### src/rtl/div_seq_ctrl.sv
// Sequential signed non-restoring divider: one quotient bit per clock, result packed as {remainder, quotient}.
// Optional feature: define DIV_ZERO_DETECT_EN to short-circuit divide-by-zero and raise dz.
module div_seq_ctrl #(
  parameter int WIDTH = 32
) (
  input  logic                 clock,
  input  logic                 clear,
  input  logic                 start,
  input  logic [WIDTH-1:0]     A,
  input  logic [WIDTH-1:0]     B,
  output logic                 busy,
  output logic                 done,
  output logic                 dz,
  output logic [2*WIDTH-1:0]   Z
);

  localparam int CNT_W = $clog2(WIDTH);

  typedef enum logic [2:0] {
    S_IDLE,
    S_PREP,
    S_ITER,
    S_FIX,
    S_SIGN
  } state_t;

  state_t                  state_q;
  logic [WIDTH-1:0]        a_q;
  logic [WIDTH-1:0]        b_q;
  logic                    sa_q;
  logic                    sb_q;
  logic [WIDTH-1:0]        q_q;
  logic signed [WIDTH:0]   p_q;
  logic signed [WIDTH:0]   m_q;
  logic [CNT_W-1:0]        cnt_q;
  logic                    busy_q;
  logic                    done_q;
  logic [2*WIDTH-1:0]      z_q;

  logic signed [WIDTH:0]   p_sh_d;
  logic signed [WIDTH:0]   p_step_d;
  logic signed [WIDTH:0]   r_fin_d;
  logic [WIDTH-1:0]        q_fin_d;

  // Unsigned magnitude; the most negative value maps to 2^(WIDTH-1).
  function automatic logic [WIDTH-1:0] mag(input logic [WIDTH-1:0] v);
    return v[WIDTH-1] ? (-v) : v;
  endfunction

  always_comb begin
    p_sh_d   = {p_q[WIDTH-1:0], q_q[WIDTH-1]};
    p_step_d = p_q[WIDTH] ? (p_sh_d + m_q) : (p_sh_d - m_q);
    r_fin_d  = sa_q ? (-p_q) : p_q;
    q_fin_d  = (sa_q ^ sb_q) ? (-q_q) : q_q;
  end

`ifdef DIV_ZERO_DETECT_EN
  logic dz_pend_q;
  logic dz_q;
  assign dz = dz_q;
`else
  assign dz = 1'b0;
`endif

  always_ff @(posedge clock or negedge clear) begin
    if (!clear) begin
      state_q   <= S_IDLE;
      a_q       <= '0;
      b_q       <= '0;
      sa_q      <= 1'b0;
      sb_q      <= 1'b0;
      q_q       <= '0;
      p_q       <= '0;
      m_q       <= '0;
      cnt_q     <= '0;
      busy_q    <= 1'b0;
      done_q    <= 1'b0;
      z_q       <= '0;
`ifdef DIV_ZERO_DETECT_EN
      dz_pend_q <= 1'b0;
      dz_q      <= 1'b0;
`endif
    end else begin
      done_q <= 1'b0;
      case (state_q)
        S_IDLE: begin
          if (start) begin
            a_q     <= A;
            b_q     <= B;
            sa_q    <= A[WIDTH-1];
            sb_q    <= B[WIDTH-1];
            busy_q  <= 1'b1;
            state_q <= S_PREP;
          end
        end
        S_PREP: begin
          q_q     <= mag(a_q);
          m_q     <= {1'b0, mag(b_q)};
          p_q     <= '0;
          cnt_q   <= '0;
          state_q <= S_ITER;
`ifdef DIV_ZERO_DETECT_EN
          dz_pend_q <= (b_q == '0);
          // Zero divisor: skip straight to the sign step with the values a full run would produce.
          if (b_q == '0) begin
            q_q     <= '1;
            p_q     <= {1'b0, mag(a_q)};
            state_q <= S_SIGN;
          end
`endif
        end
        S_ITER: begin
          p_q   <= p_step_d;
          q_q   <= {q_q[WIDTH-2:0], ~p_step_d[WIDTH]};
          cnt_q <= cnt_q + CNT_W'(1);
          if (cnt_q == CNT_W'(WIDTH - 1)) begin
            state_q <= S_FIX;
          end
        end
        S_FIX: begin
          if (p_q[WIDTH]) begin
            p_q <= p_q + m_q;
          end
          state_q <= S_SIGN;
        end
        S_SIGN: begin
          z_q     <= {r_fin_d[WIDTH-1:0], q_fin_d};
          done_q  <= 1'b1;
          busy_q  <= 1'b0;
          state_q <= S_IDLE;
`ifdef DIV_ZERO_DETECT_EN
          dz_q    <= dz_pend_q;
`endif
        end
        default: begin
          state_q <= S_IDLE;
          busy_q  <= 1'b0;
        end
      endcase
    end
  end

  assign busy = busy_q;
  assign done = done_q;
  assign Z    = z_q;

endmodule

### config.mk
export PLATFORM = ihp-sg13g2
export DESIGN_NAME = div_seq_ctrl
export DESIGN_NICKNAME = d
export VERILOG_FILES = /design/src/rtl/div_seq_ctrl.sv
export SDC_FILE = /design/constraint.sdc
export NUM_CORES = 1
export LEC_CHECK = 0
export BUFFER_PORTS_ARGS = -buffer_cell sg13g2_buf_2
export CAP_MARGIN = 25
export CORE_MARGIN = 17
export CORE_UTILIZATION = 30
export CTS_BUF_LIST = sg13g2_buf_2
export CTS_CLUSTER_SIZE = 8
export DETAILED_ROUTE_END_ITERATION = 8
export HOLD_SLACK_MARGIN = 0.03
export SYNTH_ARGS = -nofsm -noshare
export SYNTH_HDL_FRONTEND = slang
export SYNTH_SLANG_ARGS = --single-unit
### constraint.sdc
create_clock -name clock -period 9.2 [get_ports clock]
set_input_delay 1.84 -clock clock [delete_from_list [all_inputs] [get_ports clock]]
set_output_delay 1.84 -clock clock [all_outputs]
set_load 0.05 [all_outputs]
Word-level counts from Yosys, hierarchy flattened --
Cells that the tools add are included.
Storage, ports and cells: register bits after elaboration 237, input bits 67, output and inout port bits 67, logic and storage cells 55
Operators by class: add/sub/neg operators 8, eq/ne operators 8, mux-type cells 15, bitwise logic cells 3, reductions and logical operators 8
Operators with widths (number):
- two-way mux 32 bit | 4
- negator 32 bit | 4
- case mux 33 bit (3 select lines) | 1
- adder 33 bit | 2
- two-way mux 33 bit | 2
- case mux 32 bit (2 select lines) | 1
- subtractor 33 bit | 1
- case mux 3 bit (4 select lines) | 1
- case mux 5 bit (2 select lines) | 1
- AND reduction 2 bit | 4
- equality test 3 x 2 -> 1 bit (second input constant) | 2
- two-way mux 3 bit | 2
- != test 2 bit (second input constant) | 3
- adder 5 x 1 -> 5 bit (second input constant) | 1
- equality test 5 bit (second input constant) | 1
- equality test 3 x 1 -> 1 bit (second input constant) | 1
- equality test 3 bit (second input constant) | 1
- zero test 3 bit | 1
- nonzero test 3 bit | 1
- OR reduction 3 bit | 1
- two-way mux 1 bit | 2
- inverter 1 bit | 2
- case mux 1 bit (2 select lines) | 1
- nonzero test 2 bit | 1
- bitwise XOR 1 bit | 1

Logic depth before layout (Yosys ltp) --
Gate-level depths: netlist of the first run.
word-level depth 4, depth in mapped cells 23, depth with buffers taken out 17

Worst setup path before layout of the first run --
Ideal clock, no wire load.
kind register -> register, start point reg m_q[1], end point reg q_q[0], setup time 0.118 ns, arrival time 2.927 ns, required time 9.082 ns, setup slack 6.155 ns, stages on the path, launching flop included 22, buffers on the path 5, clock period less this slack 3.045 ns, path through dfrbpq_1 -> buf_16 -> nor4_2 -> and4_1 -> buf_8 -> nand4_1 -> buf_4 -> nor4_2 -> nor2b_2 -> buf_8 -> a21oi_2 -> xnor2_1 -> and3_1 -> and4_1 -> nor2b_2 -> a221oi_1 -> buf_8 -> nor4_2 -> or4_1 -> a221oi_1 -> nand4_1 -> and3_1
Between the ends: word-level cells in the longest chain between the ends 4, elaborated cells on any way between the ends 5, those cells by class add/sub: 2; mux: 2; bitwise: 1
Ends and longest elaborated chain:
- start: declaration | line 34 | logic signed [WIDTH:0] m_q;
- start signal: assignment | line 98 | m_q <= {1'b0, mag(b_q)};
- subtractor 33 bit or adder 33 bit (tied branches) | line 52 | p_step_d = p_q[WIDTH] ? (p_sh_d + m_q) : (p_sh_d - m_q);
- two-way mux 33 bit (*) | line 52
- inverter 1 bit (*) | line 114 | q_q <= {q_q[WIDTH-2:0], ~p_step_d[WIDTH]};
- case mux 32 bit (2 select lines) (*) | line 85 | case (state_q)
- end signal: assignment | line 97 | q_q <= mag(a_q);
- end signal: assignment | line 114
- end: declaration | line 32 | logic [WIDTH-1:0] q_q;
Mark *: on every way between the ends. The rest lies on a longest branch, timed or not. A chain may end at the register's enable or synchronous reset.

Worst setup path in the final report of the first run --
start point reg m_q[0], end point reg q_q[0]
Same word-level chain as after synthesis.

==> parameters.txt, run 1 <==
Parameter                              Value

Synthesis
  Avg Inst Size Synth ... 14.4 sq um
  Synth Instances ... 2080
  Share of cell area taken by muxes after synthesis ... 4.72%
  Post-synth cell types ... 40
  Portion of the post-synthesis area used by sequential elements ... 38.4%
  Warnings, synthesis ... 1
  Primary flip-flop cell chosen by synthesis mapping ... sg13g2_dfrbpq_1
  XOR/XNOR share of the synthesized area ... 11.3%
  Cell taking the most area after synthesis ... sg13g2_dfrbpq_1
  Dominant cells by area after synthesis ... sg13g2_dfrbpq_1 38%, sg13g2_o21ai_1 8.8%, sg13g2_xnor2_1 7.1%, sg13g2_nand2_1 5.4%, sg13g2_buf_1 5.0%
  Post-Syn Area ... 30000 sq um
  Main combinational cell family by area after synthesis ... simple AND/OR/NAND/NOR gates
  Net count after synthesis ... 2147
  Simple logic cell fraction of the synthesized area ... 20.2%
  Synthesized-area fraction occupied by ao, oa, aoi and oai cells ... 16.8%
  Top-area cell type share of the netlist area ... 38.4%
  Total of flip-flops plus latches after synthesis ... 235

Worst setup path
  Slack of the worst reg-to-reg path ... 5.40 ns
  Slowest-stage cell, CP ... sg13g2_a221oi_1
  Crit Reg-Reg Endpoint ... q_q[0]
  Slowest Stage Delay on Critical Path ... 0.44 ns
  Reg2reg path depth ... 16
  Arrival time of the worst setup path ... 4.25 ns
  Startpoint Class ... flip-flop
  Crit path kind ... reg -> reg
  Most repeated library cell on the critical path ... sg13g2_nor4_2
  Worst reg2reg path startpoint ... m_q[0]
  Critical path endpoint category ... flip-flop
  List of cells traversed by the critical path ... nor4_2 > and4_1 > nand4_1 > nor4_2 > nor2b_2 > a21oi_2 > xnor2_1 > and3_1 > and4_1 > nor2b_2 > a221oi_1 > nor4_2 > or4_1 > a221oi_1 > nand4_1 > and3_1
  Req. time, crit path ... 9.65 ns
  Crit path max fanout ... 7

Timing
  Total Negative Setup Slacks ... 0 ns
  Pins over their fanout limit ... 0
  Number of pins with negative max-slew slack in the final report ... 0
  Share of the cycle needed by the critical path after routing ... 41.4%
  Slew Limit Headroom ... 78.6%
  Fin Clk Skew ... 0.0699 ns
  Highest achievable clock rate ... 0.263 GHz
  RSZ-0062 raised after global routing ... false
  Time the final worst path needs with I/O delays and setup ... 3.80 ns
  Actual slew at the worst max-slew pin ... 0.537 ns
  Final hold violation count ... 0
  Number of setup violations in the final report ... 0

Global route
  Gr ovfl total ... 0
  Aggregate global-route resource usage ... 6.66%
  Vias in the first global route ... 14400
  Global-route wire length before repair ... 98400 um
  Largest net degree at the start of global routing ... 9
  Initial antenna violation count ... 0

Power
  Cell Pwr Density ... 186 nW/um^2
  Net switching power of the design ... 0.00241 W
  Part of the total power dissipated in sequential elements ... 41.0%
  Internal Dissipation ... 0.00339 W
  Switching Share ... 41.5%
  Relative contribution of combinational cells to total power ... 51.7%
  Part of the power in the clock network ... 7.3%
  Static leakage ... 4360 nW
  Peak ir drop on the vdd network ... 0.00293 V

Final layout
  Highest-count cells in the layout ignoring fill and taps ... 292 x sg13g2_o21ai_1, 235 x sg13g2_dfrbpq_1, 223 x sg13g2_nand2_1, 197 x sg13g2_buf_2, 197 x sg13g2_buf_1
  Share of layout cells above drive strength 1 ... 10.9%
  Net count, final ... 2283
  Post-synthesis to final-layout area growth ... 4.06%
  Multi-input combinational cell area ... 15900 sq um
  Total inserted antenna cells ... 0
  Flip-flop and latch area ... 11500 sq um
  Leading cell type in the layout, fill and taps excluded ... sg13g2_o21ai_1
  Number of fill cells in the layout ... 6607
  Fin cells ... 2246

Clock network
  Number of hold buffers added after CTS ... 0
  Clock transition at the register clock pins on the worst setup and hold paths after CTS ... 0.06 ns
  TritonCTS clock tree ... done
  Number of clock buffers inserted by TritonCTS ... 65
  Longest Clk Path Bufs ... 3
  Worst-skew pair later-pin latency ... 0.55 ns
  H-tree depth ... 3
  Post-CTS setup buffers ... 0
  CTS-repair resized insts ... 0
  # clock sinks ... 235
  Cell at the root of the clock tree ... sg13g2_buf_2

Floorplanning
  Ports placed on the boundary ... 134
  Die Ht ... 350 um
  Placeable Area ... 99100 sq um
  Tapcells ... 0
  Die area ... 123000 sq um
  Die outline width ... 350 um
  Starting density of the core ... 30.3%
  Site row count ... 83

Hold path
  Worst hold path cell count ... 2
  End point of the most critical hold path ... Z[58]
  Worst hold-check path type ... reg -> reg
  Min-Delay Startpoint ... Z[58]

Route
  Vias after detailed routing ... 14300
  Remaining routing DRC violations ... 0
  Detailed-routing iteration count for the pre-antenna-repair pass ... 5
  Iter 0 DRT Violations ... 855
  Wire length per cell after detailed routing ... 28.3 um
  Vias per Instance ... 6.39
  Antenna-violating nets left ... 0
  Detailed-route wire length ... 63500 um

Placed design
  Gpl congestion ... 0.475
  Number of cells after detailed placement ... 2149
  HPWL after detailed placement ... 50900 um
  Port Buf Inserts ... 132

Run status
  Status ... finished, final reports clean

Flow run
  Number of max-capacitance violations reported ... 0
## worst max path at each step
stage              to  cells after the start  slack, ns   start
2_1_floorplan  q_q[0]                     21       6.16  m_q[1]
3_3_place_gp   q_q[0]                     16       5.53  m_q[0]
3_5_place_dp   q_q[0]                     16       5.40  m_q[0]
4_1_cts        q_q[0]                     16       5.38  m_q[0]
5_1_grt        q_q[0]                     16       5.09  m_q[0]
6_report       q_q[0]                     16       5.40  m_q[0]
## cells in the mapped netlist, types with 15 or more instances
cell type        instances
sg13g2_o21ai_1         292
sg13g2_dfrbpq_1        235
sg13g2_nand2_1         223
sg13g2_buf_1           207
sg13g2_nor2_1          161
sg13g2_xnor2_1         146
sg13g2_a21oi_1          96
sg13g2_xor2_1           88
sg13g2_mux2_1           78
sg13g2_a22oi_1          68
sg13g2_inv_1            67
sg13g2_nor3_1           47
sg13g2_nand3_1          40
sg13g2_nand2b_1         39
sg13g2_a21o_1           32
sg13g2_buf_2            30
sg13g2_and2_1           28
sg13g2_a221oi_1         24
sg13g2_nor2b_1          22
sg13g2_or2_1            21
sg13g2_nand4_1          18
sg13g2_buf_4            15
sg13g2_nor3_2           15
## layout make-up
cell class | instances | share of cell area, %
Clock inverter | 32 | 0.651
Sequential cell | 235 | 36.9
Clock buffer | 65 | 1.89
Inverter | 69 | 1.23
Timing Repair Buffer | 329 | 8.41
Multi-Input combinational cell | 1515 | 50.9
Tie cell | 1 | 0.0232
## power by group through the flow
stage | registers (W) | logic, W | clock network [W]
finish | 0.00237 | 0.00300 | 0.000426
global route | 0.00243 | 0.00330 | 0.000476
CTS | 0.00238 | 0.00298 | 0.000427
detailed placement | 0.00240 | 0.00297 | 0
global placement | 0.00238 | 0.00291 | 0
floorplan | 0.00235 | 0.00239 | 0
## per-stage QoR
stage	hold WS [ns]	util (%)	power, W	cell area (sq um)	worst slack (ns)
after detailed placement	0.276	30.7	0.00537	30400	5.40
after global routing	0.304	31.5	0.00620	31200	5.09
after floorplan	0.270	-	0.00474	30000	6.16
after global placement	0.271	30.7	0.00529	30400	5.53
final	0.287	31.5	0.00580	31200	5.40
after CTS	0.293	31.5	0.00579	31200	5.38
## logic make-up (layout without fill, tap and decap cells)
logic type             count (synthesis)  count (layout)
AO/OA/AOI/OAI                        514             514
other                                  1               1
buffers and inverters                329             495
flip-flops                           235             235
AND/OR/NAND/NOR                      689             689
XOR/XNOR                             234             234
multiplexers                          78              78
## layer usage
| metal | track usage (%) | vias up | wire [um] |
|---|---|---|---|
| Metal5 | 0 | - | 8 |
| Metal4 | 0.188 | 4 | 2190 |
| Metal3 | 11.2 | 377 | 29600 |
| Metal2 | 15.7 | 6518 | 31700 |
| Metal1 | - | 7447 | - |
## worst max-delay path: cells and delay by family (launching register included)
kind,cells,cell delay (ns)
and+or+nand+nor,12,2.53
AOI/OAI and AO/OA,3,0.74
DFF,1,0.24
xor gates and xnor gates,1,0.22
## sequential cells by signal, summed over array words and instances, names as in the netlist
| signal | count |
|---|---|
| Z | 64 |
| a_q | 32 |
| b_q | 32 |
| busy | 1 |
| cnt_q | 5 |
| done | 1 |
| m_q | 32 |
| p_q | 33 |
| q_q | 32 |
| state_q | 3 |
Power figures use the tool's default switching activity.
==> run 2: changes to the inputs <==
ABC_AREA = 1   (was default)
clock period = 3.8 ns   (was 9.2 ns; I/O delays follow)
==> run 2 against run 1 <==
  * Register-to-register slack lost 5.2 ns
  * Global-route usage shrank 0.19 points
  * Non-clock buffer count shrank 7
  * Total power grew 120%
  * Setup slack lost 5.2 ns
  * Clock power grew to 2.6 times the previous value
  * Cell count grew 0.31%
  * Sequential share of layout area grew 2.4 points
  * Count of clock-buffer cells in the layout grew 16
  * Wire length shrank 11%
  * Highest routed layer unchanged
  * Core utilization grew 1.1 points
  * Final area shrank 6.0%
  * The run now ends with fanout limit unresolved
==> parameters.txt, run 2 <==
Parameter                              Value

Worst setup path
  Startpoint Class ... flip-flop
  Critical Path Source ... m_q[0]
  Slack of the worst reg-to-reg path ... 0.19 ns
  Reg2reg path depth ... 40
  Critical path endpoint category ... flip-flop
  Crit path max fanout ... 7
  Arrival time of the worst setup path ... 4.04 ns
  Slowest Stage Delay on Critical Path ... 0.23 ns
  Worst setup path end ... p_q[32]
  Most repeated library cell on the critical path ... sg13g2_nand2_2
  Crit Reg-Reg Endpoint ... p_q[32]
  Worst reg2reg path startpoint ... m_q[0]
  Slowest-stage cell, CP ... sg13g2_dfrbpq_2
  Req. time, crit path ... 4.23 ns
  Crit path kind ... reg -> reg

Timing
  Actual slew at the worst max-slew pin ... 0.648 ns
  Pins over their fanout limit ... 1
  Total Negative Setup Slacks ... 0 ns
  Slew Limit Headroom ... 74.2%
  Final hold violation count ... 0
  Time the final worst path needs with I/O delays and setup ... 3.61 ns
  RSZ-0062 raised after global routing ... true
  Number of setup violations in the final report ... 0
  Number of pins with negative max-slew slack in the final report ... 0
  Share of the cycle needed by the critical path after routing ... 94.9%
  Highest achievable clock rate ... 0.277 GHz
  Hold_ws ... 0.310 ns
  Fin Clk Skew ... 0.0345 ns

Power
  Peak ir drop on the vdd network ... 0.00969 V
  Switching Share ... 39.7%
  Relative contribution of combinational cells to total power ... 47.9%
  Cell Pwr Density ... 442 nW/um^2
  Internal Dissipation ... 0.00782 W
  Static leakage ... 3890 nW
  Part of the total power dissipated in sequential elements ... 43.4%
  Part of the power in the clock network ... 8.6%
  Net switching power of the design ... 0.00514 W
  Total power draw ... 0.0130 W

Synthesis
  Cell with the most instances after synthesis ... sg13g2_nor2_1
  Main combinational cell family by area after synthesis ... simple AND/OR/NAND/NOR gates
  Total of flip-flops plus latches after synthesis ... 235
  Primary flip-flop cell chosen by synthesis mapping ... sg13g2_dfrbpq_1
  Cell taking the most area after synthesis ... sg13g2_dfrbpq_1
  Synth Instances ... 1985
  Synthesized-area fraction occupied by ao, oa, aoi and oai cells ... 11.4%
  Share of cell area taken by muxes after synthesis ... 1.66%
  XOR/XNOR share of the synthesized area ... 8.32%
  Portion of the post-synthesis area used by sequential elements ... 42.0%
  Most instantiated cells after synthesis ... 300 x sg13g2_nor2_1, 261 x sg13g2_nand2_1, 235 x sg13g2_dfrbpq_1, 217 x sg13g2_a21oi_1, 186 x sg13g2_inv_1
  Dominant cells by area after synthesis ... sg13g2_dfrbpq_1 42%, sg13g2_nor2_1 8.0%, sg13g2_a21oi_1 7.2%, sg13g2_xnor2_1 7.0%, sg13g2_nand2_1 6.9%
  Post-synth cell types ... 35
  Net count after synthesis ... 2052
  Warnings, synthesis ... 1
  Simple logic cell fraction of the synthesized area ... 26.0%
  Top-area cell type share of the netlist area ... 42.0%
  Post-Syn Area ... 27400 sq um
  Avg Inst Size Synth ... 13.8 sq um

Clock network
  Clock transition at the register clock pins on the worst setup and hold paths after CTS ... 0.06 ns
  Longest Clk Path Bufs ... 3
  # clock sinks ... 235
  Cell at the root of the clock tree ... sg13g2_buf_2
  Number of hold buffers added after CTS ... 0
  Worst-skew pair later-pin latency ... 0.58 ns
  TritonCTS clock tree ... done
  H-tree depth ... 4
  Number of clock buffers inserted by TritonCTS ... 75

Placed design
  Port Buf Inserts ... 132
  HPWL after detailed placement ... 44000 um
  Gpl congestion ... 0.508
  Number of cells after detailed placement ... 2086
  Placed cell areas ... 27900 sq um

Route
  Vias per Instance ... 5.83
  Iter 0 DRT Violations ... 758
  Wl on Metal2 ... 28900 um
  Detailed-routing iteration count for the pre-antenna-repair pass ... 5
  Wire length on Metal4 ... 1530 um
  Antenna-violating nets left ... 0
  Detailed-route wire length ... 56300 um
  Metal3 wire length ... 25800 um
  Wire length per cell after detailed routing ... 25.0 um
  Top layer reached by signal wires ... Metal5
  Vias after detailed routing ... 13100
  Remaining routing DRC violations ... 0

Run status
  Violations in the final reports ... fanout limit
  Status ... finished, violations left

Final layout
  Fin cells ... 2253
  Final std cell area, no fill ... 29300 sq um
  Highest-count cells in the layout ignoring fill and taps ... 297 x sg13g2_nor2_1, 250 x sg13g2_nand2_1, 230 x sg13g2_dfrbpq_1, 216 x sg13g2_buf_2, 215 x sg13g2_a21oi_1
  Largest register FFs ... 64
  Total inserted antenna cells ... 0
  Net count, final ... 2283
  Leading cell type in the layout, fill and taps excluded ... sg13g2_nor2_1
  Post-synthesis to final-layout area growth ... 7.17%
  Share of layout cells above drive strength 1 ... 14.6%

Floorplanning
  Tapcells ... 0
  Die area ... 113000 sq um
  Die Ht ... 336 um
  Starting density of the core ... 30.4%
  Site row count ... 79
  Placeable Area ... 90000 sq um
  Ports placed on the boundary ... 134
  Die outline width ... 336 um

Global route
  Initial antenna violation count ... 0
  Aggregate global-route resource usage ... 6.47%
  Largest net degree at the start of global routing ... 17
  Vias in the first global route ... 13300
  Gr ovfl total ... 0
  Global-route wire length before repair ... 86800 um

Hold path
  Worst hold-check path type ... reg -> reg

Flow run
  Number of max-capacitance violations reported ... 0
==> run 2: cell families after synthesis <==
group           after synthesis
buf+inv                     374
simple gates                861
other cells                   1
compound gates              332
xor+xnor                    157
mux                          25
flops                       235
==> run 2: metal layers <==
metal | GRT usage (%) | vias up
Metal4 | 0.0187 | 3
Metal5 | 0 | -
Metal2 | 15.4 | 5899
Metal1 | - | 6957
Metal3 | 10.9 | 281
==> run 2: worst min path at each step <==
| stage | startpoint | to | slack, ns | cells past startpoint |
|---|---|---|---|---|
| floorplan | cnt_q[1] | cnt_q[1] | 0.28 | 2 |
| global placement | state_q[0] | state_q[0] | 0.28 | 1 |
| detailed placement | Z[41] | Z[41] | 0.29 | 2 |
| CTS | A[17] | a_q[17] | 0.31 | 3 |
| global route | A[15] | a_q[15] | 0.22 | 2 |
| finish | Z[62] | Z[62] | 0.31 | 2 |
==> run 2: through the flow <==
step	util, %	setup WS, ns
6_report	32.6	0.194
5_1_grt	32.6	-0.113
4_1_cts	32.0	0.124
3_5_place_dp	31.0	0.154
3_3_place_gp	31.0	0.235
2_1_floorplan	-	0.737
==> run 2: layout make-up <==
type                    count  area, sq um
fillers                  6056        60700
multi-input cells        1375        13100
flip-flops and latches    235        11500
repair buffers            322         2600
inverters                 206         1160
clock buffers              81          735
clock inverters            33          203
tie cells                   1         7.26
==> run 2: worst max-delay path: cells and delay by family, from the launching register on <==
kind,cells,cell delay (ns)
AO/OA/AOI/OAI,1,0.10
buffers and inverters,1,0.08
flip-flops,1,0.23
AND/OR/NAND/NOR,38,3.10
==> run 2: what timing repair did <==
action                     4_1_cts  5_1_grt
setup endpoints to repair        0       25
hold endpoints to repair         0        0
setup buffers                    0       53
gates resized for setup          0       32
==> run 2: power groups by stage <==
stage          Combinational (W)  Clock (W)  Sequential (W)
5_1_grt                  0.00694    0.00126         0.00574
3_3_place_gp             0.00585          0         0.00565
4_1_cts                  0.00602    0.00114         0.00563
6_report                 0.00621    0.00112         0.00563
3_5_place_dp             0.00598          0         0.00568
2_1_floorplan            0.00460          0         0.00581
